==> src/rtl/bf_loader_pkg.sv <==
// Shared constants for the brainfuck program loader:
// opcodes, error codes, FSM states and command characters.
package bf_loader_pkg;

  localparam logic [2:0] OP_INC   = 3'b000;
  localparam logic [2:0] OP_DEC   = 3'b001;
  localparam logic [2:0] OP_RIGHT = 3'b010;
  localparam logic [2:0] OP_LEFT  = 3'b011;
  localparam logic [2:0] OP_LOOP  = 3'b100;
  localparam logic [2:0] OP_END   = 3'b101;
  localparam logic [2:0] OP_OUT   = 3'b110;
  localparam logic [2:0] OP_IN    = 3'b111;

  localparam logic [2:0] ERR_NONE            = 3'd0;
  localparam logic [2:0] ERR_PRG_FULL        = 3'd1;
  localparam logic [2:0] ERR_NEST_OVF        = 3'd2;
  localparam logic [2:0] ERR_UNMATCHED_CLOSE = 3'd3;
  localparam logic [2:0] ERR_UNMATCHED_OPEN  = 3'd4;
  localparam logic [2:0] ERR_EMPTY           = 3'd5;

  typedef enum logic [1:0] {
    ST_LOAD,
    ST_DONE,
    ST_ERROR
  } state_t;

  localparam logic [7:0] CH_INC   = 8'h2B;
  localparam logic [7:0] CH_DEC   = 8'h2D;
  localparam logic [7:0] CH_RIGHT = 8'h3E;
  localparam logic [7:0] CH_LEFT  = 8'h3C;
  localparam logic [7:0] CH_LOOP  = 8'h5B;
  localparam logic [7:0] CH_END   = 8'h5D;
  localparam logic [7:0] CH_OUT   = 8'h2E;
  localparam logic [7:0] CH_IN    = 8'h2C;

endpackage

==> src/rtl/bf_char_decoder.sv <==
// Combinational source-byte classifier.
// chr -> is_cmd, opcode, is_open ('['), is_close (']').
module bf_char_decoder
  import bf_loader_pkg::*;
(
  input  logic [7:0] chr,
  output logic       is_cmd,
  output logic [2:0] opcode,
  output logic       is_open,
  output logic       is_close
);

  always_comb begin
    is_cmd = 1'b1;
    opcode = OP_INC;
    unique case (chr)
      CH_INC:   opcode = OP_INC;
      CH_DEC:   opcode = OP_DEC;
      CH_RIGHT: opcode = OP_RIGHT;
      CH_LEFT:  opcode = OP_LEFT;
      CH_LOOP:  opcode = OP_LOOP;
      CH_END:   opcode = OP_END;
      CH_OUT:   opcode = OP_OUT;
      CH_IN:    opcode = OP_IN;
      default:  is_cmd = 1'b0;
    endcase
    is_open  = is_cmd && (opcode == OP_LOOP);
    is_close = is_cmd && (opcode == OP_END);
  end

endmodule

==> src/rtl/bf_program_loader.sv <==
// Loads brainfuck source into program memory, checks brackets/capacity.
// Ports: byte stream in (valid/ready/last), restart, memory write, status.
module bf_program_loader
  import bf_loader_pkg::*;
#(
  parameter int PRGMEM_ADDR_WIDTH = 8,
  parameter int INSTR_WIDTH       = 3,
  parameter int STACK_ADDR_WIDTH  = 4
) (
  input  logic                         clock,
  input  logic                         reset_n,
  input  logic                         i_valid,
  output logic                         o_ready,
  input  logic [7:0]                   i_byte,
  input  logic                         i_last,
  input  logic                         i_restart,
  output logic                         o_prgmem_we,
  output logic [PRGMEM_ADDR_WIDTH-1:0] o_prgmem_addr,
  output logic [INSTR_WIDTH-1:0]       o_prgmem_data,
  output logic [PRGMEM_ADDR_WIDTH:0]   o_prg_len,
  output logic                         o_done,
  output logic [2:0]                   o_error,
  output logic                         o_cpu_run
);

  localparam int AW = PRGMEM_ADDR_WIDTH;
  localparam int CW = PRGMEM_ADDR_WIDTH + 1;
  localparam int DW = STACK_ADDR_WIDTH + 1;
  localparam logic [CW-1:0] CAP  = {1'b1, {AW{1'b0}}};
  localparam logic [DW-1:0] DMAX = {1'b1, {STACK_ADDR_WIDTH{1'b0}}};

  state_t state, state_n;
  logic [CW-1:0] count, count_n;
  logic [DW-1:0] depth, depth_n;
  logic [2:0] err, err_n, fault;
  logic we, we_n;
  logic [AW-1:0] addr, addr_n;
  logic [INSTR_WIDTH-1:0] data, data_n;
  logic done, done_n;

  logic is_cmd, is_open, is_close;
  logic [2:0] opcode;

  bf_char_decoder u_dec (
    .chr      (i_byte),
    .is_cmd   (is_cmd),
    .opcode   (opcode),
    .is_open  (is_open),
    .is_close (is_close)
  );

  always_ff @(posedge clock) begin
    if (!reset_n) begin
      state <= ST_LOAD;
      count <= '0;
      depth <= '0;
      err   <= ERR_NONE;
      we    <= 1'b0;
      addr  <= '0;
      data  <= '0;
      done  <= 1'b0;
    end else begin
      state <= state_n;
      count <= count_n;
      depth <= depth_n;
      err   <= err_n;
      we    <= we_n;
      addr  <= addr_n;
      data  <= data_n;
      done  <= done_n;
    end
  end

  always_comb begin
    state_n = state;
    count_n = count;
    depth_n = depth;
    err_n   = err;
    we_n    = 1'b0;
    addr_n  = addr;
    data_n  = data;
    fault   = ERR_NONE;
    // Run lags DONE by a cycle so the final write lands first.
    done_n  = (state == ST_DONE) && !i_restart;
    unique case (state)
      ST_LOAD: begin
        if (i_valid) begin
          if (is_cmd) begin
            if (count == CAP)
              fault = ERR_PRG_FULL;
            else if (is_open && depth == DMAX)
              fault = ERR_NEST_OVF;
            else if (is_close && depth == '0)
              fault = ERR_UNMATCHED_CLOSE;
            else begin
              we_n    = 1'b1;
              addr_n  = count[AW-1:0];
              data_n  = INSTR_WIDTH'(opcode);
              count_n = count + CW'(1);
              if (is_open)  depth_n = depth + DW'(1);
              if (is_close) depth_n = depth - DW'(1);
            end
          end
          // End checks see the state after this byte.
          if (fault == ERR_NONE && i_last) begin
            if (depth_n != '0)
              fault = ERR_UNMATCHED_OPEN;
            else if (count_n == '0)
              fault = ERR_EMPTY;
          end
          if (fault != ERR_NONE) begin
            state_n = ST_ERROR;
            err_n   = fault;
          end else if (i_last) begin
            state_n = ST_DONE;
          end
        end
      end
      ST_DONE, ST_ERROR: begin
        if (i_restart) begin
          state_n = ST_LOAD;
          count_n = '0;
          depth_n = '0;
          err_n   = ERR_NONE;
        end
      end
      default: state_n = ST_LOAD;
    endcase
  end

  assign o_ready       = (state == ST_LOAD);
  assign o_prgmem_we   = we;
  assign o_prgmem_addr = addr;
  assign o_prgmem_data = data;
  assign o_prg_len     = count;
  assign o_done        = done;
  assign o_cpu_run     = done;
  assign o_error       = err;

endmodule
==> config.mk <==
export PLATFORM = asap7
export DESIGN_NAME = bf_program_loader
export DESIGN_NICKNAME = d
export VERILOG_FILES = /design/src/rtl/bf_loader_pkg.sv /design/src/rtl/bf_char_decoder.sv /design/src/rtl/bf_program_loader.sv
export SDC_FILE = /design/constraint.sdc
export NUM_CORES = 1
export LEC_CHECK = 0
export BUFFER_PORTS_ARGS = -buffer_cell BUFx2_ASAP7_75t_R
export CAP_MARGIN = 15
export CORE_UTILIZATION = 57
export CORNER = TC
export DETAILED_ROUTE_END_ITERATION = 8
export HOLD_SLACK_MARGIN = 10.0
export PLACE_DENSITY = 0.81
export SLEW_MARGIN = 5
export SYNTH_ARGS = -nofsm -noshare
export SYNTH_HDL_FRONTEND = slang
export SYNTH_HIERARCHICAL = 1
export SYNTH_MINIMUM_KEEP_SIZE = 0
export SYNTH_SLANG_ARGS = --single-unit
==> constraint.sdc <==
# times in ps, capacitances in fF
create_clock -name clock -period 560 [get_ports clock]
set_clock_uncertainty 10 [all_clocks]
set_input_delay 56 -clock clock [delete_from_list [all_inputs] [get_ports clock]]
set_output_delay 56 -clock clock [all_outputs]
set_load 3 [all_outputs]
==> flow_summary.ini, run 1 <==
[clocking]
cts_buffers = 5
postCtsSetupBuffers = 0
cts_resized = 0
cts_max_level = 2
cts_tree = built
worstSkewPairLatency_ps = 52
clk_pin_slew_ps = 31
root_buffer = BUFx2
clk_path_buf_depth = 2
clock_sinks = 32
postCtsHoldBufs = 0

[power]
powerDensity_nw_per_um2 = 3840
leakage_nw = 35.7
vdd_drop_max_mv = 0.884
finalPower_w = 0.000141

[sta]
slew_headroom = 0.492
rsz0062_at_grt = no
period_needed_ps = 443
tightestPinTransition_ps = 162
setup_viol = 0
slew_viol_final = 0
finalSetupTns_ps = 0
fmax_ghz = 2.26
hold_violations = 0
finalCritPeriodShare = 0.791

[routing]
drc = 0
first_pass_iters = 3
wl_um = 641
drt-m2-wl_um = 237
wl_m3_um = 306
drt_iter0_drc = 52
ant_nets = 0
wl_m4_um = 73
drt-wirelength-per-cell_um = 1.75
via_per_inst = 7.24
vias = 2657

[worst_setup_path]
worst_setup_path_start_kind = flip-flop
worstReg2RegStart = depth[1]
critPathArrivalTime_ps = 483
reg2reg_to = o_error[1]
worst_path_most_repeated_cell = OA211x2
worstPathMaxFanout = 10
critical-path-top-delay-family = simple AND/OR/NAND/NOR gates
reg2reg_depth = 8
crit_slowest_cell = DFFHQNx1
regToRegSetupSlack_ps = 117
worstPathRequired_ps = 600
crit_buf_inv = 0
crit_chain = AND4x1 > AND3x1 > OR4x1 > NOR2x1 > OA211x2 > AO22x2 > OA211x2 > AO21x2
critPathCaptureType = flip-flop
max_stage_delay_ps = 87
path_class = reg -> reg

[layout]
layout_common_cells = INVx1, BUFx2, DFFHQNx1, AO21x1, OA211x2
antenna-diode-count = 0
nNetsFinal = 325
drive_gt1_frac = 0.358
area_growth_pct = 11.9

[global_route]
grt_pass1_vias = 2374
grt_pass1_wl_um = 1040
grt-ovfl-total = 0
grt_max_degree = 30
globalRouteTotalUtil = 0.0884

[synth]
ys_ff_latch = 32
synth_area_per_cell_um2 = 0.117
yosys_warnings = 33
ys_seq_area_frac = 0.284
synth.distinct_cells = 40
synthArstFlopShare = 0
synthFlopType = DFFHQNx1
synth_cells = 281
synth_nets = 294
netlist_area_um2 = 32.8

[min_path]
hp-start = i_restart
worstHoldPathCells = 3
hp-class = in -> reg
min_to = o_cpu_run

[placement]
hpwl_um = 487
numPortBuffers = 39
place_congestion = 0.530

[floorplan]
rows = 27
core-area_um2 = 55.1
start_util = 0.595
die-width_um = 9.59
dieHeight_um = 9.59
ios = 40
die-area_um2 = 91.9

[outcome]
status = finished clean

[job]
cap_violations = 0
area by class of cell:
type	instances	area, um2
timing repair buffer	42	3.11
inverter	47	2.08
clock buffer	7	0.642
multi-input combinational	184	19.9
sequential	32	9.33
tap	54	1.57
fill	345	18.4
clock inverter	1	0.0729
cells by family after synthesis:
kind of cell / count (synthesis) / share of synthesized area
flip-flops: 32 / 0.284
AO/OA/AOI/OAI: 86 / 0.315
AND/OR/NAND/NOR: 94 / 0.271
XOR/XNOR: 4 / 0.0200
buffers and inverters: 65 / 0.109
worst max path at each step:
stage                             to  startpoint  cells past startpoint
after floorplan           o_error[1]   i_byte[4]                     13
after global placement    o_error[1]   i_byte[4]                     13
after detailed placement  o_error[1]   i_byte[4]                     13
after CTS                 o_error[1]   i_byte[4]                     13
after global routing      o_error[1]    depth[1]                      8
final                     o_error[1]    depth[1]                      8
metal layers:
metal	share of wire	vias up	track usage
M2	0.37	1417	0.195
M5	0.037	0	0.0291
M1	-	1056	-
M4	0.11	31	0.0297
M3	0.48	153	0.177
M6	0	0	0
M7	0	-	0
power by group:
| part | internal, W | switching (W) | leakage, nW | total, W |
|---|---|---|---|---|
| clock network | 0.0000190 | 0.0000243 | 0.793 | 0.0000433 |
| registers | 0.0000693 | 0.000000932 | 7.02 | 0.0000702 |
| logic | 0.0000112 | 0.0000163 | 27.9 | 0.0000275 |
state kept, by name, indices dropped and copies added, names as in the netlist:
name,flops
o_prgmem_data,3
depth,5
o_prgmem_we,1
state,2
o_error,3
o_cpu_run,1
o_prgmem_addr,8
o_prg_len,9
worst register-to-register path, delay by kind of cell (launching register included):
kind,cells,stage delay [ps]
AOI/OAI and AO/OA,4,138
DFF,1,87
and+or+nand+nor,4,207
synthesized netlist by cell type, drive strengths merged, types with 4 or more instances:
master	number	share of area
AOI21	6	0.021
OAI21	6	0.021
NAND2	15	0.040
AND5	4	0.014
INV	47	0.064
OR4	9	0.028
OA21	13	0.040
DFFHQN	32	0.28
AO21	22	0.059
AND3	12	0.032
NOR2	9	0.024
BUF	18	0.046
XNOR2	4	0.020
OR3	19	0.051
AND2	13	0.035
OA211	19	0.068
AND4	6	0.019
metrics by stage:
stage	utilization	instance area (um2)	hold slack (ps)	instances	worst slack, ps
final	0.666	36.7	23.2	367	117
after detailed placement	0.653	36.0	62.6	359	65.0
after global placement	0.653	36.0	61.8	359	69.5
after CTS	0.666	36.7	21.7	367	120
after global routing	0.666	36.7	22.4	367	108
after floorplan	-	32.8	58.9	281	70.8
Power figures use the tool's default switching activity.
==> run 2: changes to the inputs <==
--- a/config.mk
+++ b/config.mk
@@ -7,11 +7,11 @@
 export LEC_CHECK = 0
 export BUFFER_PORTS_ARGS = -buffer_cell BUFx2_ASAP7_75t_R
 export CAP_MARGIN = 15
-export CORE_UTILIZATION = 57
+export CORE_UTILIZATION = 52
 export CORNER = TC
 export DETAILED_ROUTE_END_ITERATION = 8
 export HOLD_SLACK_MARGIN = 10.0
-export PLACE_DENSITY = 0.81
+export PLACE_DENSITY = 0.78
 export SLEW_MARGIN = 5
 export SYNTH_ARGS = -nofsm -noshare
 export SYNTH_HDL_FRONTEND = slang
==> constraint.sdc (replaced) <==
# times in ps, capacitances in fF
create_clock -name clock -period 405 [get_ports clock]
set_clock_uncertainty 10 [all_clocks]
set_input_delay 40.5 -clock clock [delete_from_list [all_inputs] [get_ports clock]]
set_output_delay 40.5 -clock clock [all_outputs]
set_load 3 [all_outputs]
==> flow_summary.ini, run 2 (synthesized netlist as in run 1, its figures left out) <==
[layout]
drive_gt1_frac = 0.438
antenna-diode-count = 0
final_common_cell = BUFx2
nNetsFinal = 368
nFillCells = 354
largest_register_ffs = 9
layout_common_cells = BUFx2, INVx1, BUFx3, DFFHQNx1, AO21x1
area_growth_pct = 24.1

[routing]
drt_iter0_drc = 48
wl_um = 693
ant_nets = 0
via_per_inst = 6.96
vias = 2881
first_pass_iters = 4
drc = 0
drt-wirelength-per-cell_um = 1.67

[clocking]
cts_resized = 0
postCtsSetupBuffers = 0
cts_buffers = 5
cts_tree = built
root_buffer = BUFx2
clk_path_buf_depth = 2
postCtsHoldBufs = 1
cts_max_level = 2
clock_sinks = 32
worstSkewPairLatency_ps = 53
clk_pin_slew_ps = 33

[floorplan]
ios = 40
start_util = 0.531
core-area_um2 = 61.7
die-area_um2 = 98.8
dieHeight_um = 9.94
rows = 29
die-width_um = 9.94

[sta]
setup_viol = 0
fmax_ghz = 2.54
fin_ws_ps = 10.7
slew_viol_final = 0
tightestPinTransition_ps = 161
hold_violations = 0
finalCritPeriodShare = 0.974
rsz0062_at_grt = no
period_needed_ps = 394
slew_headroom = 0.498

[global_route]
grt_pass1_vias = 2720
m3_usage = 0.180
top_usage_layer = M2
grt_max_degree = 30
globalRouteTotalUtil = 0.0896
m2_usage = 0.192
grt_pass1_wl_um = 1170
m4_usage = 0.0269
grt-ovfl-total = 0

[worst_setup_path]
worst_setup_path_start_kind = flip-flop
worstPathMaxFanout = 5
critPathArrivalTime_ps = 433
path_class = reg -> reg
critPathCaptureType = flip-flop
worstPathRequired_ps = 444

[power]
switchingPower_w = 0.0000582
vdd_drop_max_mv = 1.07
powerDensity_nw_per_um2 = 4860
p_int_w = 0.000140
clkPwrFrac = 0.301
leakage_nw = 44.2
pwr-share-seq = 0.490
finalPower_w = 0.000198
comb_power_share = 0.209
p_sw_frac = 0.294

[placement]
dp_slack_ps = -35.7
place_congestion = 0.539
numPortBuffers = 39
hpwl_um = 534

[min_path]
hp-class = in -> reg

[job]
cap_violations = 0

[outcome]
status = finished clean
## run 2: cell count changes in the layout (fill, tap and decap cells not counted), sizes merged
cell / previous run / this run
BUF: 49 / 92
## run 2: cell type report
type	count	area [um2]	share of cell area
clock buffers	7	0.642	0.0158
clock inverters	1	0.0729	0.00179
inverters	47	2.19	0.0537
multi-input cells	184	19.9	0.489
flip-flops and latches	32	9.33	0.229
well taps	58	1.69	0.0415
repair buffers	85	6.90	0.169
## run 2: worst max-delay path: stages (launching register included)
cell and delay (ps):
DFFHQNx1 71, OR4x1 52, OR4x1 44, OR5x1 53, XNOR2x1 26, OA211x2 42
AO22x2 35, OA21x2 26, OA211x2 30
## run 2: layer usage
metal,share of wire,wire [um],up-vias
M1,-,-,1142
M2,0.36,249,1497
M3,0.48,336,208
M4,0.11,77,34
M5,0.042,29,0
M6,0,0,0
M7,0,0,-
## run 2: power by group through the flow
stage,Clock [W],Sequential [W],Combinational (W)
CTS,0.0000598,0.0000970,0.0000411
detailed placement,0,0.000101,0.0000410
finish,0.0000596,0.0000970,0.0000414
floorplan,0,0.000101,0.0000318
global route,0.0000632,0.0000971,0.0000431
global placement,0,0.000101,0.0000404
## run 2: per-stage QoR
step           hold WS [ps]  std cells  setup TNS (ps)  utilization  instance area [um2]
3_3_place_gp           62.6        404            -119        0.645                 39.8
5_1_grt                16.4        414               0        0.659                 40.7
4_1_cts                11.3        413               0        0.658                 40.6
6_report               18.7        414               0        0.659                 40.7
3_5_place_dp           63.3        404            -146        0.645                 39.8
2_1_floorplan          45.9        281            -134            -                 33.0
## run 2: worst paths after layout
kind,depth (start not counted),start,slack [ps],to
min reg2reg,1,state[1],61,o_cpu_run
max reg2reg,8,o_prg_len[3],11,o_error[0]
max,8,o_prg_len[3],11,o_error[0]
min,3,i_valid,19,depth[4]
==> run 3: changes to the inputs <==
--- a/config.mk
+++ b/config.mk
@@ -7,9 +7,11 @@
 export LEC_CHECK = 0
 export BUFFER_PORTS_ARGS = -buffer_cell BUFx2_ASAP7_75t_R
 export CAP_MARGIN = 15
+export CORE_MARGIN = 1
 export CORE_UTILIZATION = 52
 export CORNER = TC
 export DETAILED_ROUTE_END_ITERATION = 8
+export GPL_TIMING_DRIVEN = 0
 export HOLD_SLACK_MARGIN = 10.0
 export PLACE_DENSITY = 0.78
 export SLEW_MARGIN = 5
@@ -18,3 +20,4 @@
 export SYNTH_HIERARCHICAL = 1
 export SYNTH_MINIMUM_KEEP_SIZE = 0
 export SYNTH_SLANG_ARGS = --single-unit
+export TNS_END_PERCENT = 1
==> flow_summary.ini, run 3 (synthesized netlist as in run 1, its figures left out) <==
[worst_setup_path]
path_class = in -> reg
worstPathRequired_ps = 434
critPathCaptureType = flip-flop
crit_chain = BUFx2 > INVx2 > OR4x2 > OA21x2 > OAI21x1 > BUFx6f > INVx5 > OR4x1 > OR5x1 > BUFx3 > AOI221x1 > OA211x2 > AO22x2 > AND4x1 > AO21x1
critical-path-top-delay-family = simple AND/OR/NAND/NOR gates
crit_buf_inv = 5
worst_setup_path_start_kind = primary input
max_stage_delay_ps = 50
critPathArrivalTime_ps = 433
worstPathMaxFanout = 7
crit_slowest_cell = OR5x1

[layout]
seqCellArea_um2 = 9.35
antenna-diode-count = 0
multiInputGateArea_um2 = 20.1
area_growth_pct = 21.3
largest_register_ffs = 9
layout_common_cells = BUFx2, INVx1, DFFHQNx1, AO21x1
drive_gt1_frac = 0.430
final_util = 0.645
layout.cells.non_filler = 402
nFillCells = 354
nNetsFinal = 356
final_common_cell = BUFx2
post-route-cell-area_um2 = 39.8

[placement]
numPortBuffers = 39
dpl.cell_count = 378
dpl_cell_area_um2 = 37.5
dp_slack_ps = -84.5
hpwl_um = 513
place_congestion = 0.553

[clocking]
cts_max_level = 2
worstSkewPairLatency_ps = 52
clk_path_buf_depth = 2
cts_buffers = 5
clock_sinks = 32
root_buffer = BUFx2
cts_tree = built
clk_pin_slew_ps = 31

[routing]
drc = 0
drt_iter0_drc = 50
vias = 2781
via_per_inst = 6.92
drt-wirelength-per-cell_um = 1.75
first_pass_iters = 4
wl_um = 703
ant_nets = 0

[min_path]
hp-class = in -> reg

[power]
powerDensity_nw_per_um2 = 4920
leakage_nw = 41.7
vdd_drop_max_mv = 1.23

[floorplan]
core-area_um2 = 61.7
die-width_um = 9.94
die-area_um2 = 98.8
rows = 29
dieHeight_um = 9.94
start_util = 0.531
ios = 40

[sta]
period_needed_ps = 404
slew_viol_final = 0
fin_ws_ps = 0.705
hold_violations = 0
finalSetupTns_ps = 0
tightestPinTransition_ps = 84.5
finalCritPeriodShare = 0.998
fmax_ghz = 2.47
rsz0062_at_grt = yes
setup_viol = 0
slew_headroom = 0.736

[global_route]
globalRouteTotalUtil = 0.0870
grt-ovfl-total = 0
grt_pass1_vias = 2496
grt_max_degree = 11
grt_pass1_wl_um = 1110

[outcome]
status = finished clean

[job]
cap_violations = 0
-- run 3: changes by cell type in the layout (fill, tap and decap cells not counted), sizes merged --
cell,delta
BUF,-12
-- run 3: metal layers --
| layer | part of all wire | up-vias | wire length (um) | track usage |
|---|---|---|---|---|
| M2 | 0.35 | 1460 | 247 | 0.184 |
| M6 | 0 | 0 | 0 | 0 |
| M1 | - | 1118 | - | - |
| M4 | 0.11 | 33 | 79 | 0.0298 |
| M5 | 0.038 | 0 | 27 | 0.0319 |
| M3 | 0.50 | 170 | 348 | 0.177 |
| M7 | 0 | - | 0 | 0 |
-- run 3: final timing paths --
check / startpoint / to / slack (ps) / cells past startpoint
worst max-delay path: i_byte[4] / o_error[2] / 0.7 / 15
worst min-delay path: i_valid / depth[4] / 20 / 3
worst max register to register: depth[1] / o_error[1] / 2 / 11
worst min register to register: state[1] / o_cpu_run / 58 / 1
-- run 3: layout make-up --
cell class / instances / share of cell area
clock buffers: 7 / 0.0150
inverters: 47 / 0.0553
flip-flops and latches: 32 / 0.235
multi-input cells: 184 / 0.504
clock inverters: 1 / 0.00183
well taps: 58 / 0.0425
repair buffers: 55 / 0.106
plain buffers: 18 / 0.0403
-- run 3: power by group --
| part | switching [W] | internal [W] | leakage [nW] |
|---|---|---|---|
| clock network | 0.0000342 | 0.0000225 | 0.691 |
| logic | 0.0000242 | 0.0000178 | 33.9 |
| registers | 0.00000115 | 0.0000958 | 7.08 |
-- run 3: metrics by stage --
| step | power (W) | hold slack (ps) |
|---|---|---|
| finish | 0.000196 | 20.3 |
| global route | 0.000201 | 16.8 |
| CTS | 0.000195 | 10.7 |
| detailed placement | 0.000142 | 62.0 |
| global placement | 0.000142 | 61.5 |
| floorplan | 0.000133 | 45.9 |
-- run 3: repair_timing --
item	in CTS	in global routing
setup buffers	6	8
gates resized for setup	4	2
hold buffers	1	1
hold endpoints to repair	2	1
pin swaps	6	6
setup endpoints to repair	4	4
-- run 3: tightest hold or removal path, cell delays in order --
cell,delay [ps]
BUFx2,18
AO32x1,23
AND2x2,18
